===== config.mk =====
export PLATFORM = ihp-sg13g2
export DESIGN_NAME = pwm_audio_out
export DESIGN_NICKNAME = d
export VERILOG_FILES = /design/src/rtl/pwm_audio_out.sv
export SDC_FILE = /design/constraint.sdc
export NUM_CORES = 1
export LEC_CHECK = 0
export BUFFER_PORTS_ARGS = -buffer_cell sg13g2_buf_2
export CAP_MARGIN = 0
export CORE_UTILIZATION = 30
export CTS_BUF_LIST = sg13g2_buf_2
export DETAILED_ROUTE_END_ITERATION = 8
export PLACE_DENSITY = 0.55
export REMOVE_ABC_BUFFERS = 1
export SLEW_MARGIN = 10
export SYNTH_ARGS = -nofsm -noshare
export SYNTH_HDL_FRONTEND = slang
export SYNTH_SLANG_ARGS = --single-unit

===== constraint.sdc =====
create_clock -name clk_i -period 1.41 [get_ports clk_i]
set_input_delay 0.423 -clock clk_i [delete_from_list [all_inputs] [get_ports clk_i]]
set_output_delay 0.423 -clock clk_i [all_outputs]
set_load 0.02 [all_outputs]

===== src/rtl/pwm_audio_out.sv =====
// pwm_audio_out: turns a signed PCM sample into a fixed-rate PWM stream on a complementary pair.
//
// The period is 2**PWM_BITS clocks. The duty cycle is the top PWM_BITS bits of the sample in offset
// binary. It is latched once per period at the counter wrap, so changing the sample mid-period never
// produces a glitch.
//
// Ports
//   clk_i     : system clock, rising edge
//   rst_ni    : asynchronous active-low reset; release is synchronised internally
//   sample_i  : signed (two's complement) audio sample, may change any cycle
//   pwm_p_o   : PWM output, high for duty cycles of every period
//   pwm_n_o   : complement of pwm_p_o outside reset; both low while in reset
module pwm_audio_out #(
  parameter int unsigned SAMPLE_W = 16,
  parameter int unsigned PWM_BITS = 8
) (
  input  logic                       clk_i,
  input  logic                       rst_ni,
  input  logic signed [SAMPLE_W-1:0] sample_i,
  output logic                       pwm_p_o,
  output logic                       pwm_n_o
);

  if (PWM_BITS > SAMPLE_W || PWM_BITS < 2) begin : gen_param_check
    $error("pwm_audio_out: PWM_BITS must be in 2..SAMPLE_W");
  end

  localparam logic [PWM_BITS-1:0] CntMax  = '1;
  localparam logic [PWM_BITS-1:0] CntOne  = {{(PWM_BITS-1){1'b0}}, 1'b1};
  localparam logic [PWM_BITS-1:0] DutyMid = {1'b1, {(PWM_BITS-1){1'b0}}};

  // Reset assert is asynchronous; release passes through two flops so that all state leaves reset
  // on the same, clean edge.
  logic [1:0] rst_sync_q;
  logic       run;

  always_ff @(posedge clk_i or negedge rst_ni) begin
    if (!rst_ni) begin
      rst_sync_q <= 2'b00;
    end else begin
      rst_sync_q <= {rst_sync_q[0], 1'b1};
    end
  end

  assign run = rst_sync_q[1];

  // Offset binary is the sample with its MSB inverted; the duty keeps only the top PWM_BITS bits.
  logic [PWM_BITS-1:0] duty_next;
  assign duty_next = {~sample_i[SAMPLE_W-1], sample_i[SAMPLE_W-2 -: (PWM_BITS-1)]};

  if (SAMPLE_W > PWM_BITS) begin : gen_unused_lsbs
    logic unused_lsbs;
    assign unused_lsbs = ^sample_i[SAMPLE_W-PWM_BITS-1:0];
  end

  logic [PWM_BITS-1:0] cnt_q, cnt_d;
  logic [PWM_BITS-1:0] duty_q, duty_d;
  logic                pwm_p_q, pwm_p_d;
  logic                pwm_n_q, pwm_n_d;
  logic                active;

  always_comb begin
    cnt_d   = cnt_q;
    duty_d  = duty_q;
    pwm_p_d = pwm_p_q;
    pwm_n_d = pwm_n_q;
    active  = (cnt_q < duty_q);
    if (run) begin
      cnt_d   = cnt_q + CntOne;
      // New duty only at the period boundary (cnt wrapping MAX -> 0).
      if (cnt_q == CntMax) begin
        duty_d = duty_next;
      end
      pwm_p_d = active;
      pwm_n_d = ~active;
    end
  end

  always_ff @(posedge clk_i or negedge rst_ni) begin
    if (!rst_ni) begin
      cnt_q   <= '0;
      duty_q  <= DutyMid;
      pwm_p_q <= 1'b0;
      pwm_n_q <= 1'b0;
    end else begin
      cnt_q   <= cnt_d;
      duty_q  <= duty_d;
      pwm_p_q <= pwm_p_d;
      pwm_n_q <= pwm_n_d;
    end
  end

  assign pwm_p_o = pwm_p_q;
  assign pwm_n_o = pwm_n_q;

endmodule


==> summary.txt, run 1 <==
Run status
  • Result of the run: complete, no violations

GRT
  • GRT Residual Overflow: 0
  • GR Layer Usage Metal2: under 10%
  • Metal4 track utilization from global routing: 0%
  • Initial antenna violation count: 0
  • Wire length of the first global-routing pass: 3.80 mm
  • Top Usage Layer GRT: Metal2
  • Metal3 routing resource usage after global routing: 4.91%
  • Global router's overall resource usage: ~3.2%
  • Largest net degree at the start of global routing: 9
  • Number of global-route vias before repair: 617

CTS
  • Cts hold-fix bufs: 0
  • Maximum number of buffers from clock root to sink: 2
  • Root Buffer Master: sg13g2_buf_2
  • Number of setup buffers added after CTS: 0
  • Clock tree from TritonCTS: built
  • Post-CTS sizing: 0
  • Clk sinks: 20
  • Clock insertion delay at the later pin of the skew report: 0.19 ns
  • Register clock-pin slew on the reported worst setup and hold paths: around 0.05 ns
  • Clock buffers created by TritonCTS: 5
  • H-tree Lvls: 2

Cells and area
  • Final standard cell utilization of the core: between 30% and 40%
  • Final instance count without filler cells: 96
  • Summed area of non-filler cells in the final layout: 0.00176 sq mm
  • Leading cell types in the layout, fill and taps excluded: 20 x sg13g2_dfrbpq_1, 16 x sg13g2_buf_2, 8 x sg13g2_mux2_1
  • Post-layout net count: 116
  • Most common cell after layout, fill and taps aside: sg13g2_dfrbpq_1
  • Layout Area Growth over Synthesis: 9.88%
  • Inserted Diodes: 0
  • Proportion of layout cells with a drive suffix above 1: around 18%

Placed design
  • Number of placed instances with taps included: 91
  • Worst slack, placed: ~0.19 ns
  • Last weighted congestion value of the routability-driven placer: 0.460
  • Post-DP HPWL: 1.74 mm
  • IO buf count: 11
  • Dpl cell area: 0.00171 sq mm

Critical path
  • Capturing instance or port of the critical path: duty_q[3]$_DFFE_PN0P_
  • Largest fanout of any net on the critical path: 8
  • Reg2Reg Launch Point: cnt_q[0]$_DFFE_PN0P_
  • Data arrival time of the worst path: 1.28 ns
  • Critical Path Start: cnt_q[0]$_DFFE_PN0P_
  • Critical Path RT: between 1 and 1.5 ns
  • Worst setup EP type: flip-flop
  • Worst r2r dst: duty_q[3]$_DFFE_PN0P_
  • Setup slack on the worst flop-to-flop path: 0.21 ns
  • Setup CP Type: flip-flop to flip-flop
  • Depth of the worst register-to-register path: 5
  • Critical path startpoint category: flip-flop

Synthesis
  • Ys Warns: 1
  • Post-synthesis sequential element count: 20
  • Share of the yosys chip area belonging to registers: roughly three fifths
  • Synthesized area divided by synthesized cell count: 21.0 sq um
  • Number of library cell types mapped by synthesis: 18
  • Cell count after synthesis: 76
  • Syn Std Cell Area: 0.00160 sq mm

Floorplan
  • Die Wd: about 110 um
  • Count of inserted tapcells: 0
  • Total die area: roughly 0.012 sq mm
  • Starting utilization of the core area: 32.4%
  • Total core area: 0.00493 sq mm
  • Number of cell rows: 18
  • Y dimension of the die: between 100 and 150 um
  • Top Ports: 20

STA
  • Slew @ Worst Pin: 0.245 ns
  • Final-report max-slew violation count: 0
  • Number of hold-slack violations in the final timing report: 0
  • Setup TNS after final layout: 0 ns
  • Final Skew: 0.00311 ns
  • Maximum operating frequency: 0.830 GHz
  • Final worst-path cycle share: 85.4%
  • Headroom to the max-slew limit: 90.2%
  • Worst slack on hold paths: 0.205 ns
  • Setup-violating endpoint count in the final report: 0
  • Min cycle time layout: 1.20 ns
  • Pins over their fanout limit: 0
  • Unrepaired setup endpoints after global routing: no
  • Worst-case setup margin in the final layout: 0.205 ns

Flow run
  • Maximum capacitance violations: 0

Detailed routing
  • Count of routing violations after the opening detailed-route iteration: 20
  • Routed via count divided by cell count: 5.67
  • Drc violations: 0
  • Detailed-route wire length per cell: 23.4 um
  • Via count: roughly 540
  • Number of detailed-routing iterations run before antenna repair: 4
  • Antenna violation net count after detailed routing: 0
  • Total detailed-routing wirelength: about 2.2 mm

Power
  • Cell area power density: between 700 and 800 mW/mm^2
  • Total power after layout: around 1.4 mW
  • Leakage power figure: 206 nW
  • Max rail drop VDD: 0.00242 V

Min path
  • Path class of the lowest-slack min-delay path: flip-flop to flip-flop
-- sequential cells by signal, indices dropped and copies added (netlist names) --
name,flops
duty_q,8
rst_sync_q,2
pwm_n_o,1
pwm_p_o,1
cnt_q,8
-- synthesized netlist by cell type --
| cell | count | share of area, % |
|---|---|---|
| sg13g2_dfrbpq_1 | 20 | 61 |
| sg13g2_mux2_1 | 8 | 9.1 |
| sg13g2_o21ai_1 | 6 | 3.4 |
| sg13g2_xnor2_1 | 6 | 5.4 |
| sg13g2_inv_1 | 5 | 1.7 |
| sg13g2_nand2_1 | 5 | 2.3 |
| sg13g2_nand2b_1 | 5 | 2.8 |
| sg13g2_nor2_1 | 4 | 1.8 |
| sg13g2_nor2b_1 | 4 | 2.3 |
| sg13g2_a221oi_1 | 2 | 1.8 |
| sg13g2_nand3_1 | 2 | 1.1 |
| sg13g2_nand4_1 | 2 | 1.4 |
| sg13g2_xor2_1 | 2 | 1.8 |
| sg13g2_a21oi_1 | 1 | 0.57 |
| sg13g2_buf_8 | 1 | 1.5 |
| sg13g2_nor2_2 | 1 | 0.68 |
| sg13g2_or2_1 | 1 | 0.57 |
| sg13g2_tiehi | 1 | 0.45 |
-- layout make-up --
class                      count  area (sq um)
clock buffer                   5          45.4
timing repair buffer          16           136
multi-input combinational     49           561
inverter                       5          27.2
tie                            1          7.26
sequential                    20           980
fill                         319          3180
-- metal layers --
| metal | part of all wire, % | routed length (um) |
|---|---|---|
| Metal2 | 60 | 1360 |
| Metal3 | 39 | 880 |
| Metal4 | 0.40 | 9 |
| Metal5 | 0 | 0 |
-- report_power, final --
part	total (mW)	switching, mW	internal, mW
registers	0.975	0.0682	0.907
clock network	0.182	0.111	0.0704
logic	0.193	0.0912	0.102
-- how the worst min path moves through the flow --
stage / startpoint / to / slack [ns] / cells past startpoint
global route: rst_sync_q[0]$_DFF_PN0_ / rst_sync_q[1]$_DFF_PN0_ / 0.21 / 0
finish: rst_sync_q[0]$_DFF_PN0_ / rst_sync_q[1]$_DFF_PN0_ / 0.21 / 0
CTS: rst_sync_q[0]$_DFF_PN0_ / rst_sync_q[1]$_DFF_PN0_ / 0.21 / 0
floorplan: rst_sync_q[0]$_DFF_PN0_ / rst_sync_q[1]$_DFF_PN0_ / 0.18 / 0
global placement: rst_sync_q[0]$_DFF_PN0_ / rst_sync_q[1]$_DFF_PN0_ / 0.19 / 0
detailed placement: rst_sync_q[0]$_DFF_PN0_ / rst_sync_q[1]$_DFF_PN0_ / 0.19 / 0
-- kinds of logic after synthesis --
logic type      count (synthesis)  share of synthesized area [%]
compound gates                  9                           5.79
xor+xnor                        8                           7.26
buf+inv                         6                           3.18
flops                          20                           61.3
mux                             8                           9.08
other cells                     1                          0.454
simple gates                   24                           12.9
-- critical path, cell delays in order, from the launching register on --
cell and delay, ns:
sg13g2_dfrbpq_1 0.23, sg13g2_nand3_1 0.14, sg13g2_nor2_2 0.09, sg13g2_nand4_1 0.17, sg13g2_or2_1 0.28, sg13g2_mux2_1 0.18
(Power assumes the default switching activity.)
==> run 2: changes to the inputs <==
Settings changed: ABC_AREA set to 1, CORE_AREA set to 18 18 81 84, CORE_UTILIZATION 30 to unset, DIE_AREA set to 0 0 99 102, PLACE_DENSITY 0.55 to 0.71.
==> run 2 against run 1 <==
Net effect: global-route usage increased by 0.45 points; setup slack worse by 0.040 ns; non-clock buffer count increased by 1; clock-buffer cell count is the same; critical endpoint is now duty_q[1]$_DFFE_PN0P_; maximum frequency shrank 3.2%; largest cell class unchanged; sequential share of layout area shrank 2.0 points; first-iteration DRC count is 15% lower.
==> summary.txt, run 2 <==
CTS
  • Clk sinks: 20 (unchanged)
  • Clock tree from TritonCTS: built (unchanged)
  • Clock buffers created by TritonCTS: 5 (unchanged)
  • H-tree Lvls: 2 (unchanged)
  • Cts hold-fix bufs: 0 (unchanged)
  • Clock insertion delay at the later pin of the skew report: 0.19 ns (about the same)
  • Maximum number of buffers from clock root to sink: 2 (unchanged)
  • Root Buffer Master: sg13g2_buf_2 (unchanged)
  • Register clock-pin slew on the reported worst setup and hold paths: 0.05 ns (about the same)

GRT
  • Number of global-route vias before repair: 675 (was 617)
  • Global router's overall resource usage: 3.69% (was 3.25%)
  • Wire length of the first global-routing pass: 3.92 mm (was 3.80 mm)
  • GRT Residual Overflow: 0 (unchanged)
  • Initial antenna violation count: 0 (unchanged)
  • Largest net degree at the start of global routing: 9 (unchanged)

Critical path
  • Cells traversed along the worst timing path: nand2_2 > inv_2 > nand3_1 > nor2_2 > nand2_2 > nor3_2 > nand2_2 > buf_2 > mux2_1 (was nand3_1 > nor2_2 > nand4_1 > or2_1 > mux2_1)
  • Max incr delay on CP: 0.23 ns (was 0.28 ns)
  • Largest fanout of any net on the critical path: 7 (was 8)
  • Critical Path RT: 1.48 ns (about the same)
  • Slowest library cell on the worst path: sg13g2_dfrbpq_1 (was sg13g2_or2_1)
  • Data arrival time of the worst path: 1.32 ns (was 1.28 ns)
  • Setup CP Type: flip-flop to flip-flop (unchanged)
  • Worst setup EP type: flip-flop (unchanged)
  • Critical path startpoint category: flip-flop (unchanged)
  • Most numerous cell on the critical path: sg13g2_nand2_2
  • Depth of the worst register-to-register path: 9 (was 5)

Synthesis
  • Cell count after synthesis: 94 (was 76)
  • Syn Std Cell Area: 0.00165 sq mm (was 0.00160 sq mm)
  • Most common flop cell mapped by yosys: sg13g2_dfrbpq_1 (unchanged)
  • Most numerous cell in the Yosys netlist: sg13g2_dfrbpq_1 (unchanged)
  • Yosys top cell by area: sg13g2_dfrbpq_1 (unchanged)
  • Share of the yosys chip area belonging to registers: 59.3% (was 61.3%)
  • Multiplexer share of the synthesized area: 2.20% (was 9.08%)
  • Combinational family with the most area after synthesis: simple AND/OR/NAND/NOR gates (unchanged)
  • Biggest area contributors in the synthesized netlist: sg13g2_dfrbpq_1 59%, sg13g2_nand2_1 8.3%, sg13g2_a21oi_1 4.4%, sg13g2_inv_1 4.0%, sg13g2_xnor2_1 3.5% (was sg13g2_dfrbpq_1 61%, sg13g2_mux2_1 9.1%, sg13g2_xnor2_1 5.4%, sg13g2_o21ai_1 3.4%, sg13g2_nand2b_1 2.8%)
  • Most instantiated cells after synthesis: 20 x sg13g2_dfrbpq_1, 19 x sg13g2_nand2_1, 12 x sg13g2_inv_1 (was 20 x sg13g2_dfrbpq_1, 8 x sg13g2_mux2_1, 6 x sg13g2_o21ai_1, 6 x sg13g2_xnor2_1)
  • Ys Warns: 1 (unchanged)
  • Portion of synthesized cell area occupied by the leading cell type: 59.3% (was 61.3%)
  • Synthesized area divided by synthesized cell count: 17.6 sq um (was 21.0 sq um)
  • Simple-gate share of the synthesized area: 20.2% (was 12.9%)
  • Post-synthesis sequential element count: 20 (unchanged)
  • Complex-gate fraction of the synthesized area: 7.68% (was 5.79%)
  • Xor/xnor share of the synthesized area: 4.39% (was 7.26%)
  • Number of library cell types mapped by synthesis: 21 (was 18)

Placed design
  • Number of placed instances with taps included: 110 (was 91)
  • Post-DP HPWL: 1.76 mm (was 1.74 mm)
  • IO buf count: 11 (unchanged)
  • Last weighted congestion value of the routability-driven placer: 0.489 (was 0.460)

Flow run
  • Maximum capacitance violations: 0 (unchanged)

Cells and area
  • Proportion of layout cells with a drive suffix above 1: 24.3% (was 17.7%)
  • Leading cell types in the layout, fill and taps excluded: 20 x sg13g2_dfrbpq_1, 19 x sg13g2_nand2_1, 18 x sg13g2_buf_2 (was 20 x sg13g2_dfrbpq_1, 16 x sg13g2_buf_2, 8 x sg13g2_mux2_1)
  • Inserted Diodes: 0 (unchanged)
  • Most common cell after layout, fill and taps aside: sg13g2_dfrbpq_1 (unchanged)
  • Post-layout net count: 135 (was 116)
  • Layout Area Growth over Synthesis: 10.2% (was 9.88%)
  • Largest registers: cnt_q (8), duty_q (8), rst_sync_q (2) (unchanged)
  • Final instance count without filler cells: 115 (was 96)

Detailed routing
  • Detailed-route wire length per cell: 19.0 um (was 23.4 um)
  • Routed via count divided by cell count: 5.40 (was 5.67)
  • Antenna violation net count after detailed routing: 0 (unchanged)
  • Drc violations: 0 (unchanged)
  • Number of detailed-routing iterations run before antenna repair: 4 (unchanged)
  • Total detailed-routing wirelength: 2.19 mm (was 2.25 mm)
  • Count of routing violations after the opening detailed-route iteration: 17 (was 20)
  • Via count: 621 (was 544)

Power
  • Total power after layout: 1.37 mW (was 1.35 mW)
  • Cell area power density: 753 mW/mm^2 (was 769 mW/mm^2)
  • Max rail drop VDD: 0.00369 V (was 0.00242 V)
  • Leakage power figure: 144 nW (was 206 nW)

STA
  • Setup TNS after final layout: 0 ns (unchanged)
  • Pins over their fanout limit: 0 (unchanged)
  • Maximum operating frequency: 0.803 GHz (was 0.830 GHz)
  • Final worst-path cycle share: 88.3% (was 85.4%)
  • Slew @ Worst Pin: 0.228 ns (was 0.245 ns)
  • Min cycle time layout: 1.24 ns (was 1.20 ns)
  • Number of hold-slack violations in the final timing report: 0 (unchanged)
  • Final Skew: 0.00275 ns (was 0.00311 ns)
  • Headroom to the max-slew limit: 90.9% (was 90.2%)
  • Setup-violating endpoint count in the final report: 0 (unchanged)
  • Final-report max-slew violation count: 0 (unchanged)
  • Unrepaired setup endpoints after global routing: no (unchanged)

Floorplan
  • Die Wd: 99 um (was 108 um)
  • Number of cell rows: 17 (was 18)
  • Total die area: 0.0101 sq mm (was 0.0117 sq mm)
  • Total core area: 0.00401 sq mm (was 0.00493 sq mm)
  • Y dimension of the die: 102 um (was 108 um)
  • Count of inserted tapcells: 0 (unchanged)
  • Top Ports: 20 (unchanged)
  • Starting utilization of the core area: 41.2% (was 32.4%)

Min path
  • Path class of the lowest-slack min-delay path: flip-flop to flip-flop (unchanged)
  • Worst Hold Depth: 0 (unchanged)

Run status
  • Result of the run: complete, no violations (unchanged)
-- run 2: changes by cell type after synthesis, moves of 4 or more --
cell and change:
sg13g2_nand2b_1 -4, sg13g2_inv_1 +7, sg13g2_nand2_1 +14, sg13g2_a21oi_1 +7
sg13g2_o21ai_1 -5, sg13g2_nor2_2 +4, sg13g2_mux2_1 -6
-- run 2: cell type report --
type | count | area, sq um
Clock buffer | 5 | 45.4
Multi-Input combinational cell | 59 | 570
Timing Repair Buffer | 17 | 147
Inverter | 13 | 72.6
Fill cell | 245 | 2190
Tie cell | 1 | 7.26
Sequential cell | 20 | 980
-- run 2: through the flow --
| step | setup slack (ns) | hold slack [ns] | util, % | instance area (sq um) |
|---|---|---|---|---|
| after floorplan | 0.216 | 0.184 | - | 1630 |
| after global placement | 0.160 | 0.184 | 44.2 | 1770 |
| after detailed placement | 0.131 | 0.184 | 44.2 | 1770 |
| after CTS | 0.113 | 0.200 | 45.3 | 1820 |
| after global routing | 0.0269 | 0.207 | 45.4 | 1820 |
| final | 0.165 | 0.199 | 45.4 | 1820 |
-- run 2: metal layers --
layer	up-vias	part of all wire (%)	wire length (um)	track usage, %
Metal3	4	43	950	5.87
Metal4	0	0.91	20	0
Metal2	264	56	1220	9.21
Metal5	-	0	0	0
Metal1	353	-	-	-
-- run 2: path summary, 6_finish.rpt --
kind | from | end | slack, ns
min | rst_sync_q[0]$_DFF_PN0_ | rst_sync_q[1]$_DFF_PN0_ | 0.20
min reg2reg | rst_sync_q[0]$_DFF_PN0_ | rst_sync_q[1]$_DFF_PN0_ | 0.20
max | cnt_q[1]$_DFFE_PN0P_ | duty_q[1]$_DFFE_PN0P_ | 0.17
max reg2reg | cnt_q[1]$_DFFE_PN0P_ | duty_q[1]$_DFFE_PN0P_ | 0.17
max in group asynchronous | rst_ni | cnt_q[1]$_DFFE_PN0P_ | 0.66
min in group asynchronous | rst_ni | cnt_q[4]$_DFFE_PN0P_ | 0.45
-- run 2: what timing repair did --
action,in CTS,in global routing
resized for setup,0,2
hold endpoints to repair,0,0
setup endpoints to repair,0,3
setup buffers,0,0
-- run 2: kinds of logic (layout without fill, tap and decap cells) --
| kind of cell | count (synthesis) | count (layout) |
|---|---|---|
| multiplexers | 2 | 2 |
| buffers and inverters | 14 | 35 |
| AND/OR/NAND/NOR | 39 | 39 |
| XOR/XNOR | 5 | 5 |
| AO/OA/AOI/OAI | 13 | 13 |
| flip-flops | 20 | 20 |
| other | 1 | 1 |
-- run 2: power by group --
group / internal, mW / switching, mW / total, mW
clock: 0.0704 / 0.108 / 0.178
sequential: 0.909 / 0.0613 / 0.970
combinational: 0.100 / 0.123 / 0.223
total: 1.08 / 0.292 / 1.37
-- run 2: critical path, delay by kind of cell, from the launching register on --
kind,cells,cell delay (ns)
simple gates,6,0.60
flops,1,0.23
buf+inv,2,0.16
mux,1,0.14
==> run 3: changes to the inputs <==
Settings changed: PLACE_DENSITY 0.71 to 0.65.
==> run 3 against run 2 <==
Net effect: cell count rose by 1.7%; die area did not move; clock-buffer cell count did not move; combinational power barely moved; non-clock buffer count rose by 2; setup slack improved by 0.067 ns; sequential power barely moved; highest routed layer unchanged.
==> summary.txt, run 3 (same netlist as run 2, synthesis figures left out) <==
Run status
  • Result of the run: complete, no violations (unchanged)

Detailed routing
  • Drc violations: 0 (unchanged)
  • Detailed-route wire length per cell: 19.2 um (was 19.0 um)
  • Via count: 642 (was 621)
  • Count of routing violations after the opening detailed-route iteration: 30 (was 17)
  • Routed via count divided by cell count: 5.49 (was 5.40)
  • Routed length on Metal4: 12 um (was 20 um)
  • Routed length on Metal3: 981 um (was 950 um)
  • Antenna violation net count after detailed routing: 0 (unchanged)
  • Metal2 Wirelength: 1.25 mm (was 1.22 mm)
  • Total detailed-routing wirelength: 2.24 mm (was 2.19 mm)
  • Number of detailed-routing iterations run before antenna repair: 4 (unchanged)

CTS
  • Root Buffer Master: sg13g2_buf_2 (unchanged)
  • Clock buffers created by TritonCTS: 5 (unchanged)
  • Number of setup buffers added after CTS: 0 (unchanged)
  • H-tree Lvls: 2 (unchanged)
  • Clock insertion delay at the later pin of the skew report: 0.19 ns (about the same)
  • Post-CTS sizing: 0 (unchanged)
  • Register clock-pin slew on the reported worst setup and hold paths: 0.06 ns (was 0.05 ns)
  • Clk sinks: 20 (unchanged)
  • Maximum number of buffers from clock root to sink: 2 (unchanged)
  • Cts hold-fix bufs: 0 (unchanged)
  • Clock tree from TritonCTS: built (unchanged)

Power
  • Leakage power figure: 140 nW (was 144 nW)
  • Cell area power density: 746 mW/mm^2 (was 753 mW/mm^2)
  • Internal power: 1.08 mW (about the same)
  • Max rail drop VDD: 0.00467 V (was 0.00369 V)
  • Share of total power in combinational logic: 16.2% (was 16.3%)
  • Total power after layout: 1.38 mW (was 1.37 mW)
  • Switching share of power: 21.7% (was 21.3%)
  • Proportion of power drawn by the clock network: 13.5% (was 13.0%)
  • NetSw: 0.299 mW (was 0.292 mW)
  • Portion of total power attributed to sequential cells: 70.3% (was 70.7%)

Min path
  • Path class of the lowest-slack min-delay path: flip-flop to flip-flop (unchanged)

Placed design
  • IO buf count: 11 (unchanged)
  • Post-DP HPWL: 1.74 mm (was 1.76 mm)
  • Worst slack, placed: 0.160 ns (was 0.131 ns)
  • Last weighted congestion value of the routability-driven placer: 0.455 (was 0.489)

Critical path
  • Worst setup EP type: flip-flop (unchanged)
  • Critical path startpoint category: flip-flop (unchanged)
  • Max incr delay on CP: 0.23 ns (about the same)
  • Slowest library cell on the worst path: sg13g2_dfrbpq_1 (unchanged)
  • Cells traversed along the worst timing path: nand2_2 > inv_2 > nand3_1 > nor2_2 > nand2_2 > nor3_2 > nand2_2 > buf_4 > mux2_1 (was nand2_2 > inv_2 > nand3_1 > nor2_2 > nand2_2 > nor3_2 > nand2_2 > buf_2 > mux2_1)
  • Largest fanout of any net on the critical path: 5 (was 7)
  • Data arrival time of the worst path: 1.26 ns (was 1.32 ns)
  • Setup CP Type: flip-flop to flip-flop (unchanged)
  • Critical Path RT: 1.49 ns (was 1.48 ns)
  • Most numerous cell on the critical path: sg13g2_nand2_2 (unchanged)

Floorplan
  • Count of inserted tapcells: 0 (unchanged)
  • Top Ports: 20 (unchanged)
  • Total die area: 0.0101 sq mm (unchanged)
  • Total core area: 0.00401 sq mm (unchanged)
  • Die Wd: 99 um (unchanged)
  • Number of cell rows: 17 (unchanged)
  • Starting utilization of the core area: 41.2% (unchanged)
  • Y dimension of the die: 102 um (unchanged)

Cells and area
  • Inserted Diodes: 0 (unchanged)
  • Most common cell after layout, fill and taps aside: sg13g2_dfrbpq_1 (unchanged)
  • Proportion of layout cells with a drive suffix above 1: 23.9% (was 24.3%)
  • Largest registers: cnt_q (8), duty_q (8), rst_sync_q (2) (unchanged)
  • Leading cell types in the layout, fill and taps excluded: 20 x sg13g2_dfrbpq_1, 19 x sg13g2_nand2_1, 16 x sg13g2_buf_2 (was 20 x sg13g2_dfrbpq_1, 19 x sg13g2_nand2_1, 18 x sg13g2_buf_2)
  • Post-layout net count: 137 (was 135)
  • Layout Area Growth over Synthesis: 11.7% (was 10.2%)

STA
  • Final worst-path cycle share: 83.6% (was 88.3%)
  • Min cycle time layout: 1.18 ns (was 1.24 ns)
  • Final Skew: 0.00537 ns (was 0.00275 ns)
  • Setup TNS after final layout: 0 ns (unchanged)
  • Slew @ Worst Pin: 0.222 ns (was 0.228 ns)
  • Headroom to the max-slew limit: 91.1% (was 90.9%)
  • Unrepaired setup endpoints after global routing: no (unchanged)
  • Pins over their fanout limit: 0 (unchanged)
  • Worst-case setup margin in the final layout: 0.232 ns (was 0.165 ns)
  • Setup-violating endpoint count in the final report: 0 (unchanged)
  • Number of hold-slack violations in the final timing report: 0 (unchanged)
  • Maximum operating frequency: 0.849 GHz (was 0.803 GHz)
  • Final-report max-slew violation count: 0 (unchanged)

GRT
  • Wire length of the first global-routing pass: 3.92 mm (about the same)
  • Largest net degree at the start of global routing: 9 (unchanged)
  • Number of global-route vias before repair: 691 (was 675)
  • Initial antenna violation count: 0 (unchanged)
  • GRT Residual Overflow: 0 (unchanged)
  • Global router's overall resource usage: 3.73% (was 3.69%)

Flow run
  • Maximum capacitance violations: 0 (unchanged)
run 3: changes by cell type in the layout (fill, tap and decap cells not counted), sizes merged:
cell and delta:
buf +2
run 3: metal layers:
layer   vias to the layer above  global-route usage [%]  share of wire [%]
Metal5                        -                       0                  0
Metal4                        0                       0               0.53
Metal3                        4                    6.24                 44
Metal2                      281                    8.93                 56
Metal1                      357                       -                  -
run 3: path summary, 6_finish.rpt:
check / start / end / slack [ns] / depth (start not counted)
worst min register to register: rst_sync_q[0]$_DFF_PN0_ / rst_sync_q[1]$_DFF_PN0_ / 0.20 / 0
min in group asynchronous: rst_ni / duty_q[5]$_DFFE_PN0P_ / 0.45 / 1
worst max-delay path: cnt_q[1]$_DFFE_PN0P_ / duty_q[7]$_DFFE_PN1P_ / 0.23 / 9
max in group asynchronous: rst_ni / duty_q[0]$_DFFE_PN0P_ / 0.67 / 2
worst max register to register: cnt_q[1]$_DFFE_PN0P_ / duty_q[7]$_DFFE_PN1P_ / 0.23 / 9
worst min-delay path: rst_sync_q[0]$_DFF_PN0_ / rst_sync_q[1]$_DFF_PN0_ / 0.20 / 0
run 3: worst max-delay path: cells and delay by family (launching register included):
kind / cells / cell delay [ns]
buffers and inverters: 2 / 0.14
AND/OR/NAND/NOR: 6 / 0.56
flip-flops: 1 / 0.23
multiplexers: 1 / 0.13
run 3: final cells by class:
cell class,count,area [sq um]
sequential,20,980
clock buffer,5,45.4
multi-input combinational,59,570
inverter,13,72.6
timing repair buffer,19,172
tie,1,7.26
fill,258,2160
run 3: metrics by stage:
stage                     std cells  hold WS, ns  util (%)  cell area (sq um)
after CTS                       116        0.201      45.7               1830
after detailed placement        111        0.184      44.6               1790
after global routing            117        0.203      46.1               1850
after floorplan                  93        0.184         -               1630
final                           117        0.199      46.1               1850
after global placement          111        0.184      44.6               1790
run 3: power groups by stage:
stage	Sequential, mW	Combinational [mW]	Clock [mW]
floorplan	0.973	0.158	0
global placement	0.976	0.216	0
detailed placement	0.981	0.224	0
CTS	0.968	0.226	0.198
global route	0.979	0.257	0.219
finish	0.969	0.223	0.186
